===== config.mk =====
export PLATFORM = asap7
export DESIGN_NAME = pc_flat
export DESIGN_NICKNAME = d
export VERILOG_FILES = /design/src/rtl/pc_if.sv /design/src/rtl/pc.sv /design/src/flat_wrapper.sv
export SDC_FILE = /design/constraint.sdc
export NUM_CORES = 1
export LEC_CHECK = 0
export BUFFER_PORTS_ARGS = -buffer_cell BUFx2_ASAP7_75t_R
export CAP_MARGIN = 0
export CORE_MARGIN = 1.2
export CORE_UTILIZATION = 50
export CORNER = WC
export CTS_CLUSTER_SIZE = 28
export DETAILED_ROUTE_END_ITERATION = 10
export PLACE_DENSITY = 0.76
export SETUP_SLACK_MARGIN = 20.0
export SYNTH_ARGS = -nofsm -noshare
export SYNTH_HDL_FRONTEND = slang
export SYNTH_SLANG_ARGS = --single-unit

===== constraint.sdc =====
# times in ps, capacitances in fF
create_clock -name clock -period 570 [get_ports clock]
set_input_delay 28.5 -clock clock [delete_from_list [all_inputs] [get_ports clock]]
set_output_delay 28.5 -clock clock [all_outputs]
set_load 0.5 [all_outputs]

===== src/rtl/pc_if.sv =====
// rtl/pc_if.sv - ONC-16 program counter bus: branch operands, selects and PC output.
// Optional macro PC_STALL_EN adds the stall input.
`ifndef DATA_W
`define DATA_W 16
`endif

interface pc_if;
  logic [`DATA_W-1:0] imm;
  logic [`DATA_W-1:0] rs;
  logic               imr_sel;
  logic               br_sel;
`ifdef PC_STALL_EN
  logic               stall;
`endif
  logic [`DATA_W-1:0] out;

  modport master (
`ifdef PC_STALL_EN
    output stall,
`endif
    output imm, rs, imr_sel, br_sel,
    input  out
  );

  modport slave (
`ifdef PC_STALL_EN
    input  stall,
`endif
    input  imm, rs, imr_sel, br_sel,
    output out
  );
endinterface


===== src/rtl/pc.sv =====
// rtl/pc.sv - ONC-16 program counter: increment, PC-relative or register-absolute branch.
// Optional macro PC_STALL_EN: stall input holds the PC (reset still wins).
`ifndef DATA_W
`define DATA_W 16
`endif

module pc (
  input  logic clock,
  input  logic n_rst,
  pc_if.slave  bus
);

  localparam logic [`DATA_W-1:0] RESET_PC = 16'h0000;

  logic [`DATA_W-1:0] r_pc;
  logic [`DATA_W-1:0] w_next;
  logic               w_hold;

  // Operands are chosen by a mux so an unselected X/Z operand never reaches r_pc.
  always_comb begin
    w_next = r_pc + 16'd1;
    if (bus.br_sel) begin
      if (bus.imr_sel)
        w_next = bus.rs;
      else
        w_next = r_pc + bus.imm;
    end
  end

`ifdef PC_STALL_EN
  assign w_hold = bus.stall;
`else
  assign w_hold = 1'b0;
`endif

  always_ff @(posedge clock) begin
    if (!n_rst)
      r_pc <= RESET_PC;
    else if (!w_hold)
      r_pc <= w_next;
  end

  assign bus.out = r_pc;

endmodule


===== src/flat_wrapper.sv =====
// flat-port wrapper written by rule: the top's interface ports become plain ports
module pc_flat 
  (clock, n_rst, bus_imm, bus_rs, bus_imr_sel, bus_br_sel, bus_out);
  pc_if bus_i ();
  input  logic clock;
  input  logic n_rst;
  input wire logic [$bits(bus_i.imm)-1:0] bus_imm;
  input wire logic [$bits(bus_i.rs)-1:0] bus_rs;
  input wire logic [$bits(bus_i.imr_sel)-1:0] bus_imr_sel;
  input wire logic [$bits(bus_i.br_sel)-1:0] bus_br_sel;
  output wire logic [$bits(bus_i.out)-1:0] bus_out;
  assign bus_i.imm = bus_imm;
  assign bus_i.rs = bus_rs;
  assign bus_i.imr_sel = bus_imr_sel;
  assign bus_i.br_sel = bus_br_sel;
  assign bus_out = bus_i.out;
  pc u_core (.clock(clock), .n_rst(n_rst), .bus(bus_i));
endmodule

==> results.toml, run 1 <==
[route]
firstDrtPassIters = 4
drt_iter0_markers = 46
vias = 2265
route.detailed.wl_per_inst_um = 1.724
drcViolationCount = 0
wirelength_um = 588
post_drt_via_cell_ratio = 6.642
ant_nets = 0

[logic_synthesis]
seq_area_frac_synth = 0.1671
synth_area_um2 = 27.92
synth_cells = 243
synth_cell_types = 27
synth_top_area_cell = "DFFHQNx1"
synth_top_cell_area_share = 0.1671
synth-seq-cells = 16
yosys_warnings = 1
syn-num-nets = 280
synthTopCellsByArea = "DFFHQNx1 17%, XNOR2x2 13%, AO21x1 9.4%"
synth.avg_cell_area_um2 = 0.1149

[sta]
setup_tns_ps = 0
hold_viol_final = 0
max_slew_margin = 0.3659
slew_viol_final = 0
finalCritPeriodShare = 0.9249
tightest_slew_ps = 202.9
setup-violations-final = 0
fmax_mhz = 1897
fin_crit_ps = 527.2
skew_ps = 5.037
rsz0062_at_grt = "false"

[layout]
largest_register_ffs = 16
finish.cell_count_without_fillers = 341
final_common_cell = "BUFx2"
drive_gt1_frac = 0.5436
nets = 325
fillers = 330
area_growth_pct = 17.28
diodes = 0
final_cell_mix = "58 x BUFx2, 30 x AO21x1, 25 x INVx1"

[pwr]
vdd_ir_drop_max_v = 0.0007228
power_leakage_uw = 0.3840
power_uw = 100.6
p_per_area_mw_per_mm2 = 3071

[clocking]
cts_tree = "done"
post-cts-setup-buffer-count = 0
clock-sinks = 16
clockRootBuffer = "BUFx2"
clk_latency_ps = 66
numCtsBuffers = 3
h-tree-depth = 1
clk_pin_slew_ps = 47
cts_resized = 0
max-clock-path-buffers = 2
hold_buffers = 0

[die]
start_util = 0.5177
core.rowCount = 27
die_h_um = 9.872
pin_count = 52
core_area_um2 = 53.93
die_w_um = 9.872
design.die.area_um2 = 97.46

[worst_setup_path]
critPathKind = "reg -> reg"
r2r_slack_ps = 43
start_kind = "register"
critPathCaptureType = "register"
crit_end = "u_core.bus.out[12]$_SDFF_PN0_"
worstSetupStartpoint = "u_core.bus.out[0]$_SDFF_PN0_"
r2r-start = "u_core.bus.out[0]$_SDFF_PN0_"
r2r_end = "u_core.bus.out[12]$_SDFF_PN0_"
ff2ff_path_depth = 10
critPathMaxFanout = 5
critical_path_arrival_ps = 579
cp.required_ps = 622

[outcome]
status = "complete, no violations"

[placed_design]
io_buffers = 51
detailed_place_hpwl_um = 476.3
dpl.cell_count = 337
gp_congestion = 0.5424

[global_routing]
grt_util_all_layers = 0.07297
grt_pass1_wl_um = 940
overflow = 0
grt_pass1_vias = 2160
grt_start_max_net_pins = 20

[hold_path]
min_path_type = "in -> reg"

[job]
cap_violations = 0
routing by layer:
| layer | up-vias | global-route usage | wire length, um |
|---|---|---|---|
| M7 | - | 0 | 0 |
| M1 | 923 | - | - |
| M5 | 0 | 0.02136 | 23 |
| M3 | 124 | 0.1476 | 278 |
| M4 | 24 | 0.02220 | 56 |
| M2 | 1194 | 0.1616 | 229 |
| M6 | 0 | 0 | 0 |
report_power, final:
group          total [uW]  internal (uW)  switching, uW
logic                52.8           31.3           21.2
registers            32.3           29.1           3.16
clock network        15.5           6.71           8.77
how the worst min path moves through the flow:
stage / startpoint / endpoint / depth (start not counted)
2_1_floorplan: n_rst / u_core.bus.out[13]$_SDFF_PN0_ / 2
3_3_place_gp: n_rst / u_core.bus.out[9]$_SDFF_PN0_ / 2
3_5_place_dp: n_rst / u_core.bus.out[6]$_SDFF_PN0_ / 2
4_1_cts: n_rst / u_core.bus.out[9]$_SDFF_PN0_ / 2
5_1_grt: n_rst / u_core.bus.out[9]$_SDFF_PN0_ / 2
6_report: n_rst / u_core.bus.out[9]$_SDFF_PN0_ / 2
cells in the mapped netlist:
cell type,count
AND2x2,19
AND3x1,13
AND4x1,1
AO211x2,1
AO21x1,30
AO221x1,2
AO222x2,1
AO22x1,4
AO32x1,4
AOI211x1,1
AOI21x1,4
BUFx2,15
DFFHQNx1,16
FAx1,1
INVx1,25
MAJx2,6
NAND2x1,10
NOR2x1,4
OA211x2,14
OA21x2,14
OAI21x1,5
OR2x2,7
OR3x1,5
OR4x1,5
XNOR2x1,1
XNOR2x2,23
XOR2x2,12
cell type report:
cell class | instances | area (um2) | area share
multi-input cells | 187 | 21.07 | 0.6434
flip-flops and latches | 16 | 4.666 | 0.1425
repair buffers | 55 | 4.010 | 0.1224
well taps | 54 | 1.575 | 0.04809
inverters | 25 | 1.094 | 0.03339
clock buffers | 4 | 0.3353 | 0.01024
kinds of logic after synthesis:
logic type,share of synthesized area
xor+xnor,0.2073
buf+inv,0.07833
flops,0.1671
compound gates,0.3081
simple gates,0.2037
fa+ha+maj,0.03551
critical path: stages, from the launching register on:
cell      delay [ps]
DFFHQNx1         106
INVx1             25
AND2x2            37
FAx1              50
MAJx2             59
MAJx2             41
OAI21x1           24
AO21x1            41
AO221x1           47
XOR2x2            51
OA21x2            30
stage by stage:
stage	util	hold slack [ps]	worst slack, ps	area, um2
finish	0.6072	17.82	42.80	32.75
global route	0.6072	18.17	22.36	32.75
CTS	0.6072	16.85	41.64	32.75
detailed placement	0.6010	96.81	44.38	32.41
global placement	0.6010	97.06	50.20	32.41
floorplan	-	65.21	37.45	27.92
No activity file was read; power rests on OpenSTA's default activity.
==> run 2, diff against run 1 <==
CORE_ASPECT_RATIO = 0.5   (was unset)
==> run 2 against run 1 <==
Clock power about the same. Design area decreased by 1.4%. Maximum frequency decreased by 0.62%. Register-to-register slack got worse by 3 ps. Sequential power about the same. Utilization decreased by 0.65 points. Routed wire length increased by 0.51%. Setup slack got worse by 3.3 ps. Clock skew decreased by 1.6 ps. Critical path type unchanged. Critical endpoint unchanged.
==> results.toml, run 2 (synthesis gave the netlist of run 1 again) <==
[outcome]
status = "complete, no violations"

[sta]
tightest_slew_ps = 198.9
skew_ps = 3.447
fin_crit_ps = 530.5
setup-violations-final = 0
hold_viol_final = 0
whs_ps = 15.53
max_slew_margin = 0.3784
fmax_mhz = 1885
setup_ws_ps = 39.49
rsz0062_at_grt = "false"
finalCritPeriodShare = 0.9307
setup_tns_ps = 0
slew_viol_final = 0

[worst_setup_path]
critPathCaptureType = "register"
critPathKind = "reg -> reg"
cp.required_ps = 620
critical_path_arrival_ps = 580
critPathMaxFanout = 5
ff2ff_path_depth = 10
start_kind = "register"

[layout]
drive_gt1_frac = 0.5436
final_cell_mix = "58 x BUFx2, 30 x AO21x1, 25 x INVx1"
area_growth_pct = 15.61
multi_input_area_um2 = 21.07
diodes = 0
fillers = 331
regArea_um2 = 4.666
nets = 325
final_common_cell = "BUFx2"
largest_register_ffs = 16

[pwr]
vdd_ir_drop_max_v = 0.001302
p_per_area_mw_per_mm2 = 3123
combPwrFrac = 0.524
power_uw = 100.8
clkPwrFrac = 0.156
switching_power_uw = 33.34
p_int_uw = 67.08
power_leakage_uw = 0.3840
swShare = 0.3307
power_frac_seq = 0.320

[route]
firstDrtPassIters = 2
wirelength_um = 591
vias = 2311
drt_iter0_markers = 61
post_drt_via_cell_ratio = 7.111
ant_nets = 0
drcViolationCount = 0
route.detailed.wl_per_inst_um = 1.818

[global_routing]
grt_pass1_vias = 2217
grt_pass1_wl_um = 954
grt_start_max_net_pins = 20
overflow = 0
grt_util_all_layers = 0.07296

[clocking]
h-tree-depth = 1
clk_pin_slew_ps = 50
clockRootBuffer = "BUFx2"
max-clock-path-buffers = 2
clk_latency_ps = 66
cts_resized = 0
clock-sinks = 16
cts_tree = "done"
numCtsBuffers = 3
post-cts-setup-buffer-count = 0
hold_buffers = 0

[placed_design]
gp_congestion = 0.5426
preCtsSetupSlack_ps = 44.72
io_buffers = 51
detailed_place_hpwl_um = 485.5

[hold_path]
min_path_cells = 2
min_path_type = "in -> reg"

[die]
core.rowCount = 19
start_util = 0.5195
die_w_um = 12.97
pin_count = 52
design.die.area_um2 = 99.65
core_area_um2 = 53.74
die_h_um = 7.684

[job]
cap_violations = 0
## run 2: cell counts in the layout (fill, tap and decap cells not counted)
Identical to the previous run, type by type.
## run 2: metal layers
metal,global-route usage,share of wire,wire [um],up-vias
M3,0.1436,0.47,277,127
M2,0.1617,0.39,228,1221
M4,0.02263,0.081,48,39
M6,0,0,0,0
M5,0.02781,0.063,37,0
M7,0,0,0,-
M1,-,-,-,924
## run 2: layout make-up
class	count	area share
multi-input cells	187	0.6527
clock buffers	4	0.01039
flip-flops and latches	16	0.1445
inverters	25	0.03388
repair buffers	55	0.1242
well taps	38	0.03433
## run 2: power groups by stage
| stage | registers (uW) | clock network, uW | logic (uW) |
|---|---|---|---|
| floorplan | 32.6 | 0 | 43.9 |
| global placement | 33.2 | 0 | 52.6 |
| detailed placement | 33.3 | 0 | 52.9 |
| CTS | 32.3 | 15.6 | 53.0 |
| global route | 32.5 | 16.7 | 55.6 |
| finish | 32.2 | 15.7 | 52.9 |
## run 2: worst paths after layout
kind                                              startpoint                       endpoint  slack (ps)
worst max register to register  u_core.bus.out[0]$_SDFF_PN0_  u_core.bus.out[12]$_SDFF_PN0_          39
worst min-delay path                                   n_rst   u_core.bus.out[9]$_SDFF_PN0_          16
worst min register to register  u_core.bus.out[8]$_SDFF_PN0_   u_core.bus.out[9]$_SDFF_PN0_         138
worst max-delay path            u_core.bus.out[0]$_SDFF_PN0_  u_core.bus.out[12]$_SDFF_PN0_          39
## run 2: per-stage QoR
stage                     instance area, um2  instances    util
after global placement                 31.94        321  0.5944
after floorplan                        27.92        243       -
after CTS                              32.28        325  0.6007
after detailed placement               31.94        321  0.5944
final                                  32.28        325  0.6007
after global routing                   32.28        325  0.6007
## run 2: worst max-delay path, cell delays in order (launching register included)
cell,delay (ps)
DFFHQNx1,107
INVx1,25
AND2x2,38
FAx1,51
MAJx2,59
MAJx2,40
OAI21x1,24
AO21x1,42
AO221x1,47
XOR2x2,50
OA21x2,30
==> run 3, diff against run 2 <==
ABC_AREA = 1   (was unset)
CORE_ASPECT_RATIO = 0.7   (was 0.5)
CORE_UTILIZATION = 40   (was 50)
PLACE_DENSITY = unset   (was 0.76)
==> run 3 against run 2 <==
Routed wire length up 23%. Critical endpoint is now u_core.bus.out[6]$_SDFF_PN0_. Largest power group unchanged. Count of clock-buffer cells in the layout unchanged. Via count up 12%.
==> results.toml, run 3 <==
[die]
die_w_um = 13.30
core.rowCount = 27
design.die.area_um2 = 133.4
start_util = 0.4205
die_h_um = 10.03
pin_count = 52
core_area_um2 = 79.13

[layout]
area_growth_pct = 14.85
final_common_cell = "BUFx2"
nets = 385
fillers = 455
final_cell_mix = "53 x BUFx2, 44 x AOI21x1, 36 x OAI21x1"
drive_gt1_frac = 0.3718
largest_register_ffs = 16
final_util = 0.4830
diodes = 0

[worst_setup_path]
path_cells = "INVx3 -> NAND2x1 -> INVx1 -> FAx1 -> AOI21x1 -> OAI21x1 -> OAI21x1 -> XOR2x2 -> AO21x1 -> AOI21x1"
critPathCaptureType = "register"
r2r_end = "u_core.bus.out[6]$_SDFF_PN0_"
r2r-start = "u_core.bus.out[0]$_SDFF_PN0_"
critical_path_arrival_ps = 520
cpLargestDelayFamily = "compound AO/OA/AOI/OAI gates"
critPathMaxFanout = 4
crit_buf_inv = 2
max_stage_delay_ps = 100
cp.required_ps = 620
r2r_slack_ps = 101
ff2ff_path_depth = 10
critPathKind = "reg -> reg"
slowest_stage = "DFFHQNx1"
start_kind = "register"

[logic_synthesis]
synth_top_area_cell = "AOI21x1"
synthFlopType = "DFFHQNx1"
synth_cell_types = 30
synth_common_cells = "44 x AOI21x1, 36 x OAI21x1, 30 x NAND2x1, 29 x NOR2x1, 28 x INVx1"
synth-seq-cells = 16
seq_area_frac_synth = 0.1402
yosys_warnings = 1
synth_top_cell_area_share = 0.1543
synth.avg_cell_area_um2 = 0.1113
synth_area_um2 = 33.27
syn-num-nets = 336
synthTopCellsByArea = "AOI21x1 15%, DFFHQNx1 14%, OAI21x1 13%"
async_flop_share = 0
synth_cells = 299
yosysMostFrequentCell = "AOI21x1"

[clocking]
clock-sinks = 16
post-cts-setup-buffer-count = 0
clk_latency_ps = 74
clockRootBuffer = "BUFx4"
clk_pin_slew_ps = 32
h-tree-depth = 1
cts_tree = "done"
max-clock-path-buffers = 2
numCtsBuffers = 3

[placed_design]
io_buffers = 51
gp_congestion = 0.5814
detailed_place_hpwl_um = 620.5

[route]
ant_nets = 0
post_drt_via_cell_ratio = 6.464
drcViolationCount = 0
firstDrtPassIters = 4
vias = 2592
wirelength_um = 727
route.detailed.wl_per_inst_um = 1.813
drt_iter0_markers = 17

[global_routing]
m3_usage = 0.1076
m4_usage = 0.02647
busiest_layer = "M2"
grt_pass1_vias = 2446
grt_pass1_wl_um = 1166
grt_util_m2 = 0.1813
overflow = 0
grt_util_all_layers = 0.06778
grt_start_max_net_pins = 27

[sta]
fmax_mhz = 2131
rsz0062_at_grt = "false"
max_slew_margin = 0.3966
tightest_slew_ps = 193.1
skew_ps = 3.700
finalCritPeriodShare = 0.8234
slew_viol_final = 0
setup_tns_ps = 0
hold_viol_final = 0
fin_crit_ps = 469.3
setup-violations-final = 0

[hold_path]
min_path_cells = 4
min_path_type = "in -> reg"
min_from = "bus_rs[1]"
min_to = "u_core.bus.out[1]$_SDFF_PN0_"

[pwr]
switching_power_uw = 45.18
swShare = 0.4133
p_per_area_mw_per_mm2 = 2860
power_uw = 109.3
power_frac_seq = 0.299
p_int_uw = 63.71
vdd_ir_drop_max_v = 0.001077
combPwrFrac = 0.526
clkPwrFrac = 0.176
power_leakage_uw = 0.4207

[outcome]
status = "complete, no violations"

[job]
cap_violations = 0
## run 3: cell count changes in the layout (fill, tap and decap cells not counted), sizes merged, moves of 6 or more
cell | before | now
AO21 | 30 | 8
OR3 | 5 | 13
OA211 | 14 | 0
OR2 | 7 | 0
NAND2 | 10 | 36
NOR2 | 4 | 37
AND2 | 19 | 13
MAJ | 6 | 0
XNOR2 | 24 | 3
AND3 | 13 | 2
OAI21 | 5 | 36
AOI21 | 4 | 44
INV | 25 | 46
## run 3: cell type report
type                            instances  area [um2]  area share
Clock buffer                            4      0.4228     0.01106
Inverter                               46       2.347     0.06143
Multi-Input combinational cell        228       25.34      0.6631
Sequential cell                        16       4.666      0.1221
Tap cell                               54       1.575     0.04121
Timing Repair Buffer                   53       3.864      0.1011
## run 3: cells by family (layout without fill, tap and decap cells)
group                    count (synthesis)  in the layout  synth area share
AND/OR/NAND/NOR                        109            109            0.3234
buffers and inverters                   55            103           0.09816
flip-flops                              16             16            0.1402
XOR/XNOR                                19             19           0.09246
AO/OA/AOI/OAI                           99             99            0.3396
adder cells (fa/ha/maj)                  1              1          0.006135
## run 3: how the worst max path moves through the flow
stage | startpoint | end | slack, ps | cells after the start
finish | u_core.bus.out[0]$_SDFF_PN0_ | u_core.bus.out[6]$_SDFF_PN0_ | 101 | 10
global route | u_core.bus.out[0]$_SDFF_PN0_ | u_core.bus.out[6]$_SDFF_PN0_ | 88 | 10
CTS | u_core.bus.out[0]$_SDFF_PN0_ | u_core.bus.out[6]$_SDFF_PN0_ | 107 | 10
detailed placement | u_core.bus.out[0]$_SDFF_PN0_ | u_core.bus.out[10]$_SDFF_PN0_ | 112 | 11
global placement | u_core.bus.out[0]$_SDFF_PN0_ | u_core.bus.out[6]$_SDFF_PN0_ | 115 | 10
floorplan | u_core.bus.out[0]$_SDFF_PN0_ | u_core.bus.out[6]$_SDFF_PN0_ | 134 | 10
## run 3: stage by stage
step | hold WS [ps] | instance area (um2) | setup WS [ps] | cells
2_1_floorplan | 45.84 | 33.27 | 134.0 | 299
3_3_place_gp | 81.17 | 37.72 | 114.7 | 396
3_5_place_dp | 79.86 | 37.72 | 111.7 | 396
4_1_cts | 6.965 | 38.21 | 106.6 | 401
5_1_grt | 6.150 | 38.21 | 87.64 | 401
6_report | 6.752 | 38.21 | 100.7 | 401
## run 3: worst min-delay path: stages
cell and delay [ps]:
BUFx2 23, INVx1 10, AO21x1 28, AOI21x1 14
## run 3: power groups by stage
stage | logic, uW | registers [uW] | clock network [uW]
2_1_floorplan | 48.0 | 32.5 | 0
6_report | 57.5 | 32.6 | 19.2
3_3_place_gp | 57.4 | 33.6 | 0
4_1_cts | 57.8 | 32.6 | 19.4
5_1_grt | 60.7 | 32.8 | 20.0
3_5_place_dp | 57.5 | 33.5 | 0
## run 3: repair_timing
| item | CTS | global route |
|---|---|---|
| hold buffers | 1 | 0 |
| gates resized for setup | 0 | 0 |
| hold endpoints to repair | 1 | 0 |
## run 3: routing by layer
metal,wire length [um],vias up
M1,-,1062
M2,354,1367
M3,281,135
M4,64,28
M5,27,0
M6,0,0
M7,0,-
